`config.mk`:
```
export PLATFORM = ihp-sg13g2
export DESIGN_NAME = clock_cmd_sequencer
export DESIGN_NICKNAME = d
export VERILOG_FILES = /design/src/rtl/clock_cmd_sequencer.sv
export SDC_FILE = /design/constraint.sdc
export NUM_CORES = 1
export LEC_CHECK = 0
export BUFFER_PORTS_ARGS = -buffer_cell sg13g2_buf_2
export CAP_MARGIN = 0
export CORE_UTILIZATION = 40
export DETAILED_ROUTE_END_ITERATION = 10
export SYNTH_ARGS = -nofsm -noshare
export SYNTH_HDL_FRONTEND = slang
export SYNTH_SLANG_ARGS = --single-unit
```
`constraint.sdc`:
```
create_clock -name i_clk -period 1.9 [get_ports i_clk]
set_input_delay 0.19 -clock i_clk [delete_from_list [all_inputs] [get_ports i_clk]]
set_output_delay 0.19 -clock i_clk [all_outputs]
set_load 0.01 [all_outputs]
```
`src/rtl/clock_cmd_sequencer.sv`:
```
// Command front-end for digital_clock: validates mode commands, drives set/alarm/timer inputs,
// acknowledges buzzers and formats the 12-hour display. Optional snooze: define CLOCK_SNOOZE_EN.
module clock_cmd_sequencer #(
    parameter int DEFAULT_YEAR = 2020,
    parameter int IDLE_LIMIT   = 5,
    parameter int SNOOZE_MIN   = 5
) (
    input  logic        i_clk,
    input  logic        i_reset,
    input  logic        i_cmd_valid,
    output logic        o_cmd_ready,
    input  logic [2:0]  i_cmd_mode,
    input  logic [4:0]  i_cmd_hour,
    input  logic [5:0]  i_cmd_min,
    input  logic [5:0]  i_cmd_sec,
    input  logic [4:0]  i_cmd_day,
    input  logic [3:0]  i_cmd_month,
    input  logic [11:0] i_cmd_year,
    output logic        o_cmd_err,
    output logic [4:0]  o_set_hour,
    output logic [5:0]  o_set_min,
    output logic [5:0]  o_set_sec,
    output logic [4:0]  o_set_day,
    output logic [3:0]  o_set_month,
    output logic [11:0] o_set_year,
    output logic        o_load_time,
    output logic [4:0]  o_alarm_hour,
    output logic [5:0]  o_alarm_min,
    output logic [5:0]  o_alarm_sec,
    output logic        o_alarm_enable,
    output logic [5:0]  o_timer_min,
    output logic [5:0]  o_timer_sec,
    output logic        o_timer_start,
    input  logic        i_alarm_buzzer,
    input  logic        i_timer_buzzer,
    input  logic [4:0]  i_hour,
    output logic        o_alarm_event,
    output logic        o_timer_event,
    output logic        o_display_12h,
    output logic [3:0]  o_disp_hour12,
    output logic        o_disp_pm,
    output logic        o_sim_done,
    input  logic        i_snooze
);

    localparam int QW = $clog2(IDLE_LIMIT + 1);

    typedef enum logic [1:0] {
        S_IDLE,
        S_LOAD,
        S_SETTLE
    } state_t;

    state_t r_state;
    state_t w_next;

    logic          r_cmd_err;
    logic [4:0]    r_set_hour;
    logic [5:0]    r_set_min;
    logic [5:0]    r_set_sec;
    logic [4:0]    r_set_day;
    logic [3:0]    r_set_month;
    logic [11:0]   r_set_year;
    logic [4:0]    r_alarm_hour;
    logic [5:0]    r_alarm_min;
    logic [5:0]    r_alarm_sec;
    logic          r_alarm_enable;
    logic [5:0]    r_timer_min;
    logic [5:0]    r_timer_sec;
    logic          r_timer_start;
    logic          r_alarm_prev;
    logic          r_timer_prev;
    logic          r_alarm_event;
    logic          r_timer_event;
    logic          r_display_12h;
    logic [3:0]    r_disp_hour12;
    logic          r_disp_pm;
    logic [QW-1:0] r_quiet;

    logic w_idle;
    logic w_xfer;
    logic w_time_ok;
    logic w_date_ok;
    logic w_cmd_ok;
    logic w_accept;
    logic w_do_set;
    logic w_do_alarm;
    logic w_do_timer;
    logic w_alarm_fire;
    logic w_timer_fire;

    assign w_idle       = (r_state == S_IDLE);
    assign w_xfer       = i_cmd_valid && w_idle;
    assign w_time_ok    = (i_cmd_hour <= 5'd23) && (i_cmd_min <= 6'd59) && (i_cmd_sec <= 6'd59);
    assign w_date_ok    = (i_cmd_day != 5'd0) && (i_cmd_month != 4'd0) && (i_cmd_month <= 4'd12);
    assign w_accept     = w_xfer && w_cmd_ok;
    assign w_do_set     = w_accept && (i_cmd_mode == 3'd3);
    assign w_do_alarm   = w_accept && (i_cmd_mode == 3'd4);
    assign w_do_timer   = w_accept && (i_cmd_mode == 3'd5);
    assign w_alarm_fire = i_alarm_buzzer && !r_alarm_prev && r_alarm_enable;
    assign w_timer_fire = i_timer_buzzer && !r_timer_prev && r_timer_start;

    // A zero-length timer is meaningless, so mode 5 also rejects 0:00.
    always_comb begin
        w_cmd_ok = 1'b0;
        case (i_cmd_mode)
            3'd1, 3'd2: w_cmd_ok = 1'b1;
            3'd3:       w_cmd_ok = w_time_ok && w_date_ok;
            3'd4:       w_cmd_ok = w_time_ok;
            3'd5:       w_cmd_ok = (i_cmd_min <= 6'd59) && (i_cmd_sec <= 6'd59) &&
                                   ((i_cmd_min != 6'd0) || (i_cmd_sec != 6'd0));
            default:    w_cmd_ok = 1'b0;
        endcase
    end

`ifdef CLOCK_SNOOZE_EN
    logic       r_snooze_armed;
    logic       w_snooze_go;
    logic [6:0] w_snz_sum;
    logic       w_snz_wrap;
    logic [5:0] w_snz_min;
    logic [4:0] w_snz_hour;

    assign w_snooze_go = i_snooze && w_idle && !w_xfer && r_snooze_armed && !r_alarm_enable;
    assign w_snz_sum   = {1'b0, r_alarm_min} + 7'(SNOOZE_MIN);
    assign w_snz_wrap  = (w_snz_sum >= 7'd60);
    assign w_snz_min   = w_snz_wrap ? 6'(w_snz_sum - 7'd60) : w_snz_sum[5:0];
    assign w_snz_hour  = !w_snz_wrap ? r_alarm_hour :
                         (r_alarm_hour >= 5'd23) ? 5'd0 : r_alarm_hour + 5'd1;

    always_ff @(posedge i_clk) begin
        if (i_reset)           r_snooze_armed <= 1'b0;
        else if (w_do_alarm)   r_snooze_armed <= 1'b0;
        else if (w_alarm_fire) r_snooze_armed <= 1'b1;
        else if (w_snooze_go)  r_snooze_armed <= 1'b0;
    end
`else
    logic w_unused_snooze;
    assign w_unused_snooze = i_snooze;
`endif

    always_ff @(posedge i_clk) begin
        if (i_reset) r_state <= S_IDLE;
        else         r_state <= w_next;
    end

    always_comb begin
        w_next      = r_state;
        o_load_time = 1'b0;
        case (r_state)
            S_IDLE:   if (w_do_set) w_next = S_LOAD;
            S_LOAD: begin
                o_load_time = 1'b1;
                w_next      = S_SETTLE;
            end
            S_SETTLE: w_next = S_IDLE;
            default:  w_next = S_IDLE;
        endcase
    end

    always_ff @(posedge i_clk) begin
        if (i_reset) begin
            r_cmd_err      <= 1'b0;
            r_set_hour     <= 5'd0;
            r_set_min      <= 6'd0;
            r_set_sec      <= 6'd0;
            r_set_day      <= 5'd1;
            r_set_month    <= 4'd1;
            r_set_year     <= 12'(DEFAULT_YEAR);
            r_alarm_hour   <= 5'd0;
            r_alarm_min    <= 6'd0;
            r_alarm_sec    <= 6'd0;
            r_alarm_enable <= 1'b0;
            r_timer_min    <= 6'd0;
            r_timer_sec    <= 6'd0;
            r_timer_start  <= 1'b0;
            r_alarm_prev   <= 1'b0;
            r_timer_prev   <= 1'b0;
            r_alarm_event  <= 1'b0;
            r_timer_event  <= 1'b0;
            r_display_12h  <= 1'b0;
            r_quiet        <= '0;
        end else begin
            r_cmd_err     <= w_xfer && !w_cmd_ok;
            r_alarm_prev  <= i_alarm_buzzer;
            r_timer_prev  <= i_timer_buzzer;
            r_alarm_event <= w_alarm_fire;
            r_timer_event <= w_timer_fire;

            if (w_accept && (i_cmd_mode == 3'd1)) r_display_12h <= 1'b1;
            if (w_accept && (i_cmd_mode == 3'd2)) r_display_12h <= 1'b0;

            if (w_do_set) begin
                r_set_hour  <= i_cmd_hour;
                r_set_min   <= i_cmd_min;
                r_set_sec   <= i_cmd_sec;
                r_set_day   <= i_cmd_day;
                r_set_month <= i_cmd_month;
                r_set_year  <= i_cmd_year;
            end

            // A new command beats a simultaneous buzzer acknowledge.
            if (w_do_alarm) begin
                r_alarm_hour   <= i_cmd_hour;
                r_alarm_min    <= i_cmd_min;
                r_alarm_sec    <= i_cmd_sec;
                r_alarm_enable <= 1'b1;
            end else if (w_alarm_fire) begin
                r_alarm_enable <= 1'b0;
`ifdef CLOCK_SNOOZE_EN
            end else if (w_snooze_go) begin
                r_alarm_hour   <= w_snz_hour;
                r_alarm_min    <= w_snz_min;
                r_alarm_enable <= 1'b1;
`endif
            end

            if (w_do_timer) begin
                r_timer_min   <= i_cmd_min;
                r_timer_sec   <= i_cmd_sec;
                r_timer_start <= 1'b1;
            end else if (w_timer_fire) begin
                r_timer_start <= 1'b0;
            end

            if (w_xfer || r_alarm_event || r_timer_event || r_alarm_enable || r_timer_start)
                r_quiet <= '0;
            else if (r_quiet != QW'(IDLE_LIMIT))
                r_quiet <= r_quiet + QW'(1);
        end
    end

    always_ff @(posedge i_clk) begin
        if (i_reset) begin
            r_disp_hour12 <= 4'd12;
            r_disp_pm     <= 1'b0;
        end else if (i_hour == 5'd0) begin
            r_disp_hour12 <= 4'd12;
            r_disp_pm     <= 1'b0;
        end else if (i_hour < 5'd12) begin
            r_disp_hour12 <= i_hour[3:0];
            r_disp_pm     <= 1'b0;
        end else if (i_hour == 5'd12) begin
            r_disp_hour12 <= 4'd12;
            r_disp_pm     <= 1'b1;
        end else begin
            r_disp_hour12 <= 4'(i_hour - 5'd12);
            r_disp_pm     <= 1'b1;
        end
    end

    assign o_cmd_ready    = w_idle;
    assign o_cmd_err      = r_cmd_err;
    assign o_set_hour     = r_set_hour;
    assign o_set_min      = r_set_min;
    assign o_set_sec      = r_set_sec;
    assign o_set_day      = r_set_day;
    assign o_set_month    = r_set_month;
    assign o_set_year     = r_set_year;
    assign o_alarm_hour   = r_alarm_hour;
    assign o_alarm_min    = r_alarm_min;
    assign o_alarm_sec    = r_alarm_sec;
    assign o_alarm_enable = r_alarm_enable;
    assign o_timer_min    = r_timer_min;
    assign o_timer_sec    = r_timer_sec;
    assign o_timer_start  = r_timer_start;
    assign o_alarm_event  = r_alarm_event;
    assign o_timer_event  = r_timer_event;
    assign o_display_12h  = r_display_12h;
    assign o_disp_hour12  = r_disp_hour12;
    assign o_disp_pm      = r_disp_pm;
    assign o_sim_done     = (r_quiet == QW'(IDLE_LIMIT)) && !r_alarm_enable && !r_timer_start;

endmodule
```
After elaboration in Yosys (flattened, before gate mapping)
Cells that the tools add are included.
- flip-flop bits (word level): 85
- logic and storage cells: 94
- add/subtract/negate cells: 2
- magnitude comparators: 5
- equality and inequality tests: 10
- muxes and demuxes: 11
- reductions and logical operators: 43
- operator list (kind ; count):
    $logic_and 1x1->1 ; 21
    $le 6x6->1 const B ; 2
    $reduce_bool 6->1 ; 2
    $eq 3x3->1 const B ; 3
    $mux 4 ; 2
    $reduce_or 2->1 ; 4
    $eq 3x2->1 const B ; 2
    $mux 1 ; 6
    $eq 5x4->1 const B ; 1
    $le 5x5->1 const B ; 1
    $logic_not 1->1 ; 5
    $logic_not 5->1 ; 1
    $logic_or 1x1->1 ; 5
    $lt 5x4->1 const B ; 1
    $reduce_bool 5->1 ; 1
    $le 4x4->1 const B ; 1
    $pmux 1 s4 ; 1
    $pmux 2 s2 ; 1
    $reduce_bool 2->1 ; 2
    $reduce_bool 4->1 ; 1
    $sub 4x4->4 const B ; 1
    $add 3x1->3 const B ; 1
    $eq 3x1->1 const B ; 1
    $ne 3x3->1 const B ; 1
    other kinds (4) ; 4

Logic depth before layout (Yosys ltp)
Gate-level depths: netlist of the first run.
- depth in word-level cells: 9
- mapped depth: 7
- mapped depth without buffers: 5

Worst setup path after synthesis of the first run
No wires, ideal clock.
- kind: register to register
- from: register r_state[0]
- to: register r_alarm_min[0] (netlist: o_alarm_min[0])
- library setup time: 127 ps
- arrival time: 1053 ps
- path slack: 720 ps
- cell stages (with the launch flop): 7
- path buffers: 1
- period minus slack after synthesis: 1180 ps
- cells stage by stage: dfrbpq_1 nor2_2 nand4_1 nor4_2 buf_8 nand2_2 a21oi_2
- longest elaborated chain between the ends: 4
- RTL lines (what ; line ; RTL):
    start: declaration ; 54 ; state_t r_state;
    start signal: assignment ; 144 ; else r_state <= w_next;
    $logic_not 2->1 ; 92 ; assign w_idle = (r_state == S_IDLE);
    net o_cmd_ready ; 11 ; output logic o_cmd_ready,
    $logic_and 1x1->1 ; 93 ; assign w_xfer = i_cmd_valid && w_idle;
    $logic_and 1x1->1 ; 96 ; assign w_accept = w_xfer && w_cmd_ok;
    $logic_and 1x1->1 ; 98 ; assign w_do_alarm = w_accept && (i_cmd_mode == 3'd4);
    end signal: assignment ; 205 ; r_alarm_min <= i_cmd_min;
    end: declaration ; 65 ; logic [5:0] r_alarm_min;
The timed path passes the listed nets, and every way through them passes these cells.
A chain may end at the register's enable or synchronous reset.

Worst setup path after layout of the first run
- from: register r_state[0]
- to: register r_alarm_sec[3] (netlist: o_alarm_sec[3])
- longest elaborated chain between the ends: 4
- RTL lines (what ; line ; RTL):
    $logic_not 2->1 ; 92 ;
    $logic_and 1x1->1 ; 93 ;
    $logic_and 1x1->1 ; 96 ;
    $logic_and 1x1->1 ; 98 ;
    end signal: assignment ; 206 ; r_alarm_sec <= i_cmd_sec;
    end: declaration ; 66 ; logic [5:0] r_alarm_sec;
Every way passes these cells.

==> run summary, run 1 <==
Max stage delay on crit path: 0.39 ns
post-synth top area share: 56.1%
DRC viols: 0
share of post-route cells with drive strength above 1: 28.0%
Final Cycle Share: 79.2%
Worst IR Drop VDD: 3.69 mV
synth unique cells: 32
cts repair resizes: 0
Max Cap Viol: 0
Clock Pin Slew Worst Setup and Hold Paths: 0.04 ns
most common cell in the synthesized netlist: dfrbpq_1
# IOs: 133
gpl congestion: 0.537
RSZ-0062 raised after global routing: no
Seq/Total Area, Yosys: 56.1%
outcome: complete, but fails checks
first-pass GRT wire length: 22900 um
synthesized area: 0.00742 mm^2
drt wl/cell: 23.7 um
critical-path cell list: nor2_2, nand4_1, nor4_2, buf_2, nand2_1, a21oi_1
final setup TNS: 0 ns
startpoint types: flip-flop
# rows: 35
#FFs+latches synth: 85
dpl cells: 606
worst skew pair latency: 0.33 ns
Mapped Cells: 381
Max-Slew Margin vs Limit: 83.7%
sw power: 596 uW
clock skew: 0.00250 ns
global-route usage over all layers: 7.06%
CP Max Fanout: 8
Core ar.: 0.0180 mm^2
Area Growth Syn to Fin: 30.6%
post-DP HPWL: 12200 um
gr ovfl total: 0
Max Clock Freq: 0.665 GHz
initial antenna violation count: 0
CTS tree: done
Internal Power: 3170 uW
ANT nets after route: 0
Num CTS Buffers: 17
Slew Viols, Final: 0
Die Area: 0.0293 mm^2
nets@finish: 678
average size of a mapped cell: 19.5 um^2
Longest Clk Path Bufs: 2
Switching Share: 15.8%
Slew @ Worst Pin: 0.408 ns
I/O Buffers: 131
clock sinks: 85
Iter 0 DRT Violations: 117
Hold Worst Slack: 0.0270 ns
top cells by area, synth: dfrbpq_1, mux2_1, nor2b_1
DRT Wirelength: 15000 um
slowest stage cell on the critical path: nor4_2
Initial Utilization: 41.3%
Die Wd: 171 um
Final Cell Area: 0.00970 mm^2
ys flop type: dfrbpq_1
power per cell area: 388 mW/mm^2
pin count of the biggest net entering global routing: 17
Logic pwr share: 5.5%
Setup Viol. Count Final: 0
Tap Cells: 0
Hold Vio Cnt, Final: 0
Yosys warnings: 1
commonest cells in the netlist: dfrbpq_1, nor2b_1, mux2_1, nand2_1, or2_1
Required @ worst endpoint: 2.11 ns
Layout Cells excl Fill: 635
P_leak: 0.564 uW
WP depth: 6
HP Class: input port to flip-flop
Top delay family on crit path: simple AND/OR/NAND/NOR gates
r2r worst-path depth: 6
Hold Path Depth: 3
First-pass DRT Iterations: 4
vias in the first global route: 3335
critical path class: flip-flop to flip-flop
Clock Power Share: 29.9%
crit end category: flip-flop
WP data arrival: 1.71 ns
total inserted antenna cells: 0
die height: 171 um
failing checks: fanout limit
H-Tree Depth: 4
cell taking the most area after synthesis: dfrbpq_1
max-fanout violation count: 1
Root Driver: buf_4
Post-DP Area: 0.00923 mm^2
vias post-DR: 3161
total power: 3760 uW
sequential share of power: 64.6%
vias per cell: 4.98
crit path time final: 1.50 ns
WP buf/inv: 1
-- path summary, 6_finish.rpt --
path,start,endpoint,slack [ns]
worst max-delay path,r_state[0],o_alarm_sec[3],0.40
worst min-delay path,i_cmd_hour[0],o_alarm_hour[0],0.03
worst max register to register,r_state[0],o_alarm_sec[3],0.40
worst min register to register,r_timer_prev,o_timer_event,0.26
-- routing by layer --
layer   global-route usage, %  routed length (um)  up-vias  share of wire, %
Metal5                      0                   3        -             0.020
Metal4                      0                 198        2               1.3
Metal3                   10.5                6360       55                42
Metal2                   18.5                8470     1354                56
Metal1                      -                   -     1750                 -
-- area by class of cell --
class,count,area [um^2]
multi-input combinational,263,2940
timing repair buffer,164,1470
clock inverter,11,59.9
tie,85,617
inverter,10,54.4
clock buffer,17,392
sequential,85,4160
fill,1041,8270
-- cells by family after synthesis --
family	after synthesis	synth area share (%)
other	1	0.0978
buffers and inverters	32	4.23
and+or+nand+nor	174	21.4
DFF	85	56.1
xor gates and xnor gates	2	0.391
muxes	50	12.2
AOI/OAI and AO/OA	37	5.55
-- worst register-to-register path: stages, from the launching register on --
cell and delay, ns:
dfrbpq_1 0.19, nor2_2 0.11, nand4_1 0.29, nor4_2 0.39, buf_2 0.25, nand2_1 0.08, a21oi_1 0.07
-- through the flow --
| stage | worst slack (ns) | util, % |
|---|---|---|
| after global routing | 0.290 | 54.0 |
| after floorplan | 0.720 | - |
| final | 0.396 | 54.0 |
| after CTS | 0.405 | 53.9 |
| after global placement | 0.257 | 51.4 |
| after detailed placement | 0.238 | 51.4 |
-- repair_timing --
item / 4_1_cts / 5_1_grt
hold endpoints to repair: 0 / 1
hold buffers: 0 / 1
setup buffers: 0 / 0
-- cell usage in the layout (no fill, tap or decap) --
cell	synthesis	final
a221oi_1	1	1
nand3_1	2	2
and2_1	3	3
buf_1	13	26
a21oi_1	16	16
o21ai_1	6	6
nor3_1	3	3
a21o_1	3	3
or4_2	1	1
a21oi_2	11	11
or3_1	2	2
nand2_2	10	10
dfrbpq_1	85	85
or2_1	20	20
nor4_1	9	9
nor2_2	1	1
buf_8	5	17
inv_1	10	21
or4_1	1	1
mux2_1	50	50
nand2_1	29	29
xnor2_1	1	1
nand3b_1	2	2
dlygate4sd3_1	0	1
buf_4	2	3
nand2b_1	3	3
nor4_2	1	1
xor2_1	1	1
nor2b_1	73	73
tiehi	1	85
nand4_1	4	4
nor2_1	10	10
buf_2	2	134
-- registers in the layout (all words and copies together), names as in the netlist, 4 cells and up --
signal / cells
o_set_year: 12
o_alarm_min: 6
o_alarm_sec: 6
o_set_min: 6
o_set_sec: 6
o_timer_min: 6
o_timer_sec: 6
o_alarm_hour: 5
o_set_day: 5
o_set_hour: 5
o_disp_hour12: 4
o_set_month: 4
-- power groups by stage --
stage | Clock (uW) | Combinational, uW | Sequential [uW]
floorplan | 0 | 109 | 2460
global placement | 0 | 201 | 2460
detailed placement | 0 | 204 | 2460
CTS | 1160 | 205 | 2430
global route | 1240 | 231 | 2430
finish | 1120 | 207 | 2430
Power figures use the tool's default switching activity.
==> run 2: changes to the inputs <==
- ABC_AREA: unset -> 1
- clock period: 1.9 -> 1.5 ns (I/O delays scaled with it)
==> run summary, run 2 <==
sw power: 992 uW (+66%)
Internal Power: 4890 uW (+54%)
Clock Power Share: 40.1% (+10 points)
r2r worst-path depth: 8 (+2)
Setup Viol. Count Final: 0 (unchanged)
Hold Path Depth: 3 (unchanged)
share of post-route cells with drive strength above 1: 21.8% (-6.2 points)
Slew @ Worst Pin: 0.221 ns (-0.187 ns)
top cells by area, synth: dfrbpq_1, nand4_1, nand2_1
Num CTS Buffers: 17 (unchanged)
pin count of the biggest net entering global routing: 17 (unchanged)
first-pass GRT wire length: 26600 um (+16%)
nets@finish: 823 (+21%)
final setup TNS: 0 ns (unchanged)
post-synth top area share: 53.0% (-3.1 points)
Core ar.: 0.0190 mm^2 (+5.8%)
Area Growth Syn to Fin: 35.2%
most frequent cells in the layout: buf_2, dfrbpq_1, tiehi
Iter 0 DRT Violations: 161 (+38%)
drt wl/cell: 22.1 um (-6.5%)
max FFs per register: 12 (unchanged)
Yosys warnings: 1 (unchanged)
post-DP HPWL: 14000 um (+14%)
max-fanout violation count: 1 (unchanged)
routing usage on Metal3: 12.6% (+2.1 points)
Post-CTS Setup Repair Bufs: 0 (unchanged)
Metal4 GRT Util: 0% (unchanged)
cts repair resizes: 0 (unchanged)
First-pass DRT Iterations: 4 (unchanged)
startpoint types: flip-flop
synthesized area: 0.00785 mm^2 (+5.8%)
Hold Vio Cnt, Final: 0 (unchanged)
clock sinks: 85 (unchanged)
average size of a mapped cell: 15.5 um^2 (-20%)
most common cell in the synthesized netlist: dfrbpq_1
sequential share of power: 53.0% (-12 points)
Required @ worst endpoint: 1.68 ns (-0.43 ns)
HP Class: input port to flip-flop
Slew Viols, Final: 0 (unchanged)
Layout Cells excl Fill: 780 (+23%)
DRC viols: 0 (unchanged)
# rows: 36 (+2.9%)
H-Tree Depth: 4 (unchanged)
P_leak: 0.584 uW (+3.6%)
Clock Pin Slew Worst Setup and Hold Paths: 0.03 ns (about the same)
Switching Share: 16.9% (+1.0 points)
RSZ-0062 raised after global routing: no
gpl congestion: 0.545 (+1.5%)
failing checks: fanout limit
vias in the first global route: 4077 (+22%)
Initial Utilization: 41.3% (about the same)
crit path time final: 1.26 ns (-0.249 ns)
initial antenna violation count: 0 (unchanged)
dpl cells: 750 (+24%)
Hold Startpoint: i_timer_buzzer
gr ovfl total: 0 (unchanged)
commonest cells in the netlist: dfrbpq_1, nand2_1, nand4_1, nor2b_1, nand2b_1
clock skew: 0.00386 ns (+0.00136 ns)
Root Driver: buf_8
crit end category: flip-flop
Die Wd: 175 um (+2.3%)
critical path class: flip-flop to flip-flop
routing usage on Metal2: 19.2% (+0.70 points)
vias per cell: 5.04 (+1.2%)
Logic pwr share: 6.9% (+1.4 points)
cell taking the most area after synthesis: dfrbpq_1
CP startpoint: r_state[1]
outcome: complete, but fails checks
power per cell area: 554 mW/mm^2 (+43%)
Max-Slew Margin vs Limit: 91.2% (+7.5 points)
global-route usage over all layers: 7.79% (+0.73 points)
Seq/Total Area, Yosys: 53.0% (-3.1 points)
CTS tree: done
Final Cycle Share: 83.7% (+4.5 points)
ys flop type: dfrbpq_1
ANT nets after route: 0 (unchanged)
Worst R2R Start: r_state[1]
Longest Clk Path Bufs: 2 (unchanged)
Die Area: 0.0307 mm^2 (+4.6%)
vias post-DR: 3928 (+24%)
hold buffer count at CTS: 1 (+1)
worst skew pair latency: 0.30 ns (-0.03 ns)
WP data arrival: 1.43 ns (-0.28 ns)
CP Max Fanout: 8 (unchanged)
Tap Cells: 0 (unchanged)
fillers: 1077 (+3.5%)
# IOs: 133 (unchanged)
Max Clock Freq: 0.797 GHz (+20%)
most common cell after layout, fill and taps aside: buf_2
die height: 175 um (+2.3%)
Worst IR Drop VDD: 8.78 mV (+140%)
synth unique cells: 20 (-38%)
#FFs+latches synth: 85 (unchanged)
Mapped Cells: 507 (+33%)
global-route layer with the greatest usage: Metal2
I/O Buffers: 131 (unchanged)
DRT Wirelength: 17300 um (+15%)
Max Cap Viol: 0 (unchanged)
total inserted antenna cells: 0 (unchanged)
## run 2: cell count changes after synthesis, moves of 5 or more
cell      previous run  this run
nand4_1              4        68
mux2_1              50         0
a21oi_2             11         0
buf_1               13        18
nand3_1              2        17
inv_1               10        44
or2_1               20         0
nor2b_1             73        62
nor3_1               3        11
nand2b_1             3        59
nand2_1             29        81
a21oi_1             16        11
nand2_2             10         2
buf_2                2        11
## run 2: final cells by class
class | instances | area, um^2 | share of cell area [%]
Multi-Input combinational cell | 336 | 3020 | 28.4
Sequential cell | 85 | 4160 | 39.2
Tie cell | 85 | 617 | 5.81
Clock buffer | 17 | 749 | 7.06
Inverter | 46 | 254 | 2.39
Timing Repair Buffer | 200 | 1760 | 16.6
Clock inverter | 11 | 59.9 | 0.564
## run 2: path summary, 6_finish.rpt
kind,endpoint,slack (ns)
worst min register to register,o_timer_event,0.26
worst min-delay path,r_timer_prev,0.04
worst max register to register,o_set_month[1],0.24
worst max-delay path,o_set_month[1],0.24
## run 2: routing by layer
layer	routed length (um)	vias to the layer above	share of wire [%]
Metal5	0	-	0
Metal4	497	0	2.9
Metal3	7890	69	46
Metal2	8870	1685	51
Metal1	-	2174	-
## run 2: worst max-delay path, cell delays in order (launching register included)
cell and delay, ns:
dfrbpq_1 0.19, nor2_1 0.09, nand2_1 0.11, inv_1 0.15
buf_2 0.18, buf_1 0.19, nand4_1 0.15, nand2_1 0.05
nor2b_1 0.04
## run 2: kinds of logic (layout without fill, tap and decap cells)
kind of cell	Yosys count	in the layout	synth area share, %
flops	85	85	53.0
buf+inv	85	274	8.48
other cells	1	85	0.0924
compound gates	16	16	1.85
simple gates	320	320	36.6
## run 2: stage by stage
| step | setup slack (ns) | cell area, um^2 | total power (uW) | utilization [%] | hold slack [ns] |
|---|---|---|---|---|---|
| final | 0.245 | 10600 | 5880 | 55.9 | 0.0358 |
| after global routing | 0.104 | 10600 | 6080 | 55.9 | 0.0243 |
| after CTS | 0.222 | 10600 | 5920 | 55.8 | 0.000214 |
| after detailed placement | 0.000770 | 9780 | 3540 | 51.5 | 0.249 |
| after global placement | 0.0295 | 9770 | 3540 | 51.4 | 0.247 |
| after floorplan | 0.258 | 8460 | 3390 | - | 0.240 |
## run 2: power groups by stage
stage	Sequential, uW	Clock [uW]	Combinational (uW)
2_1_floorplan	3150	0	237
4_1_cts	3120	2400	402
3_3_place_gp	3140	0	392
3_5_place_dp	3150	0	399
6_report	3120	2360	405
5_1_grt	3120	2500	455
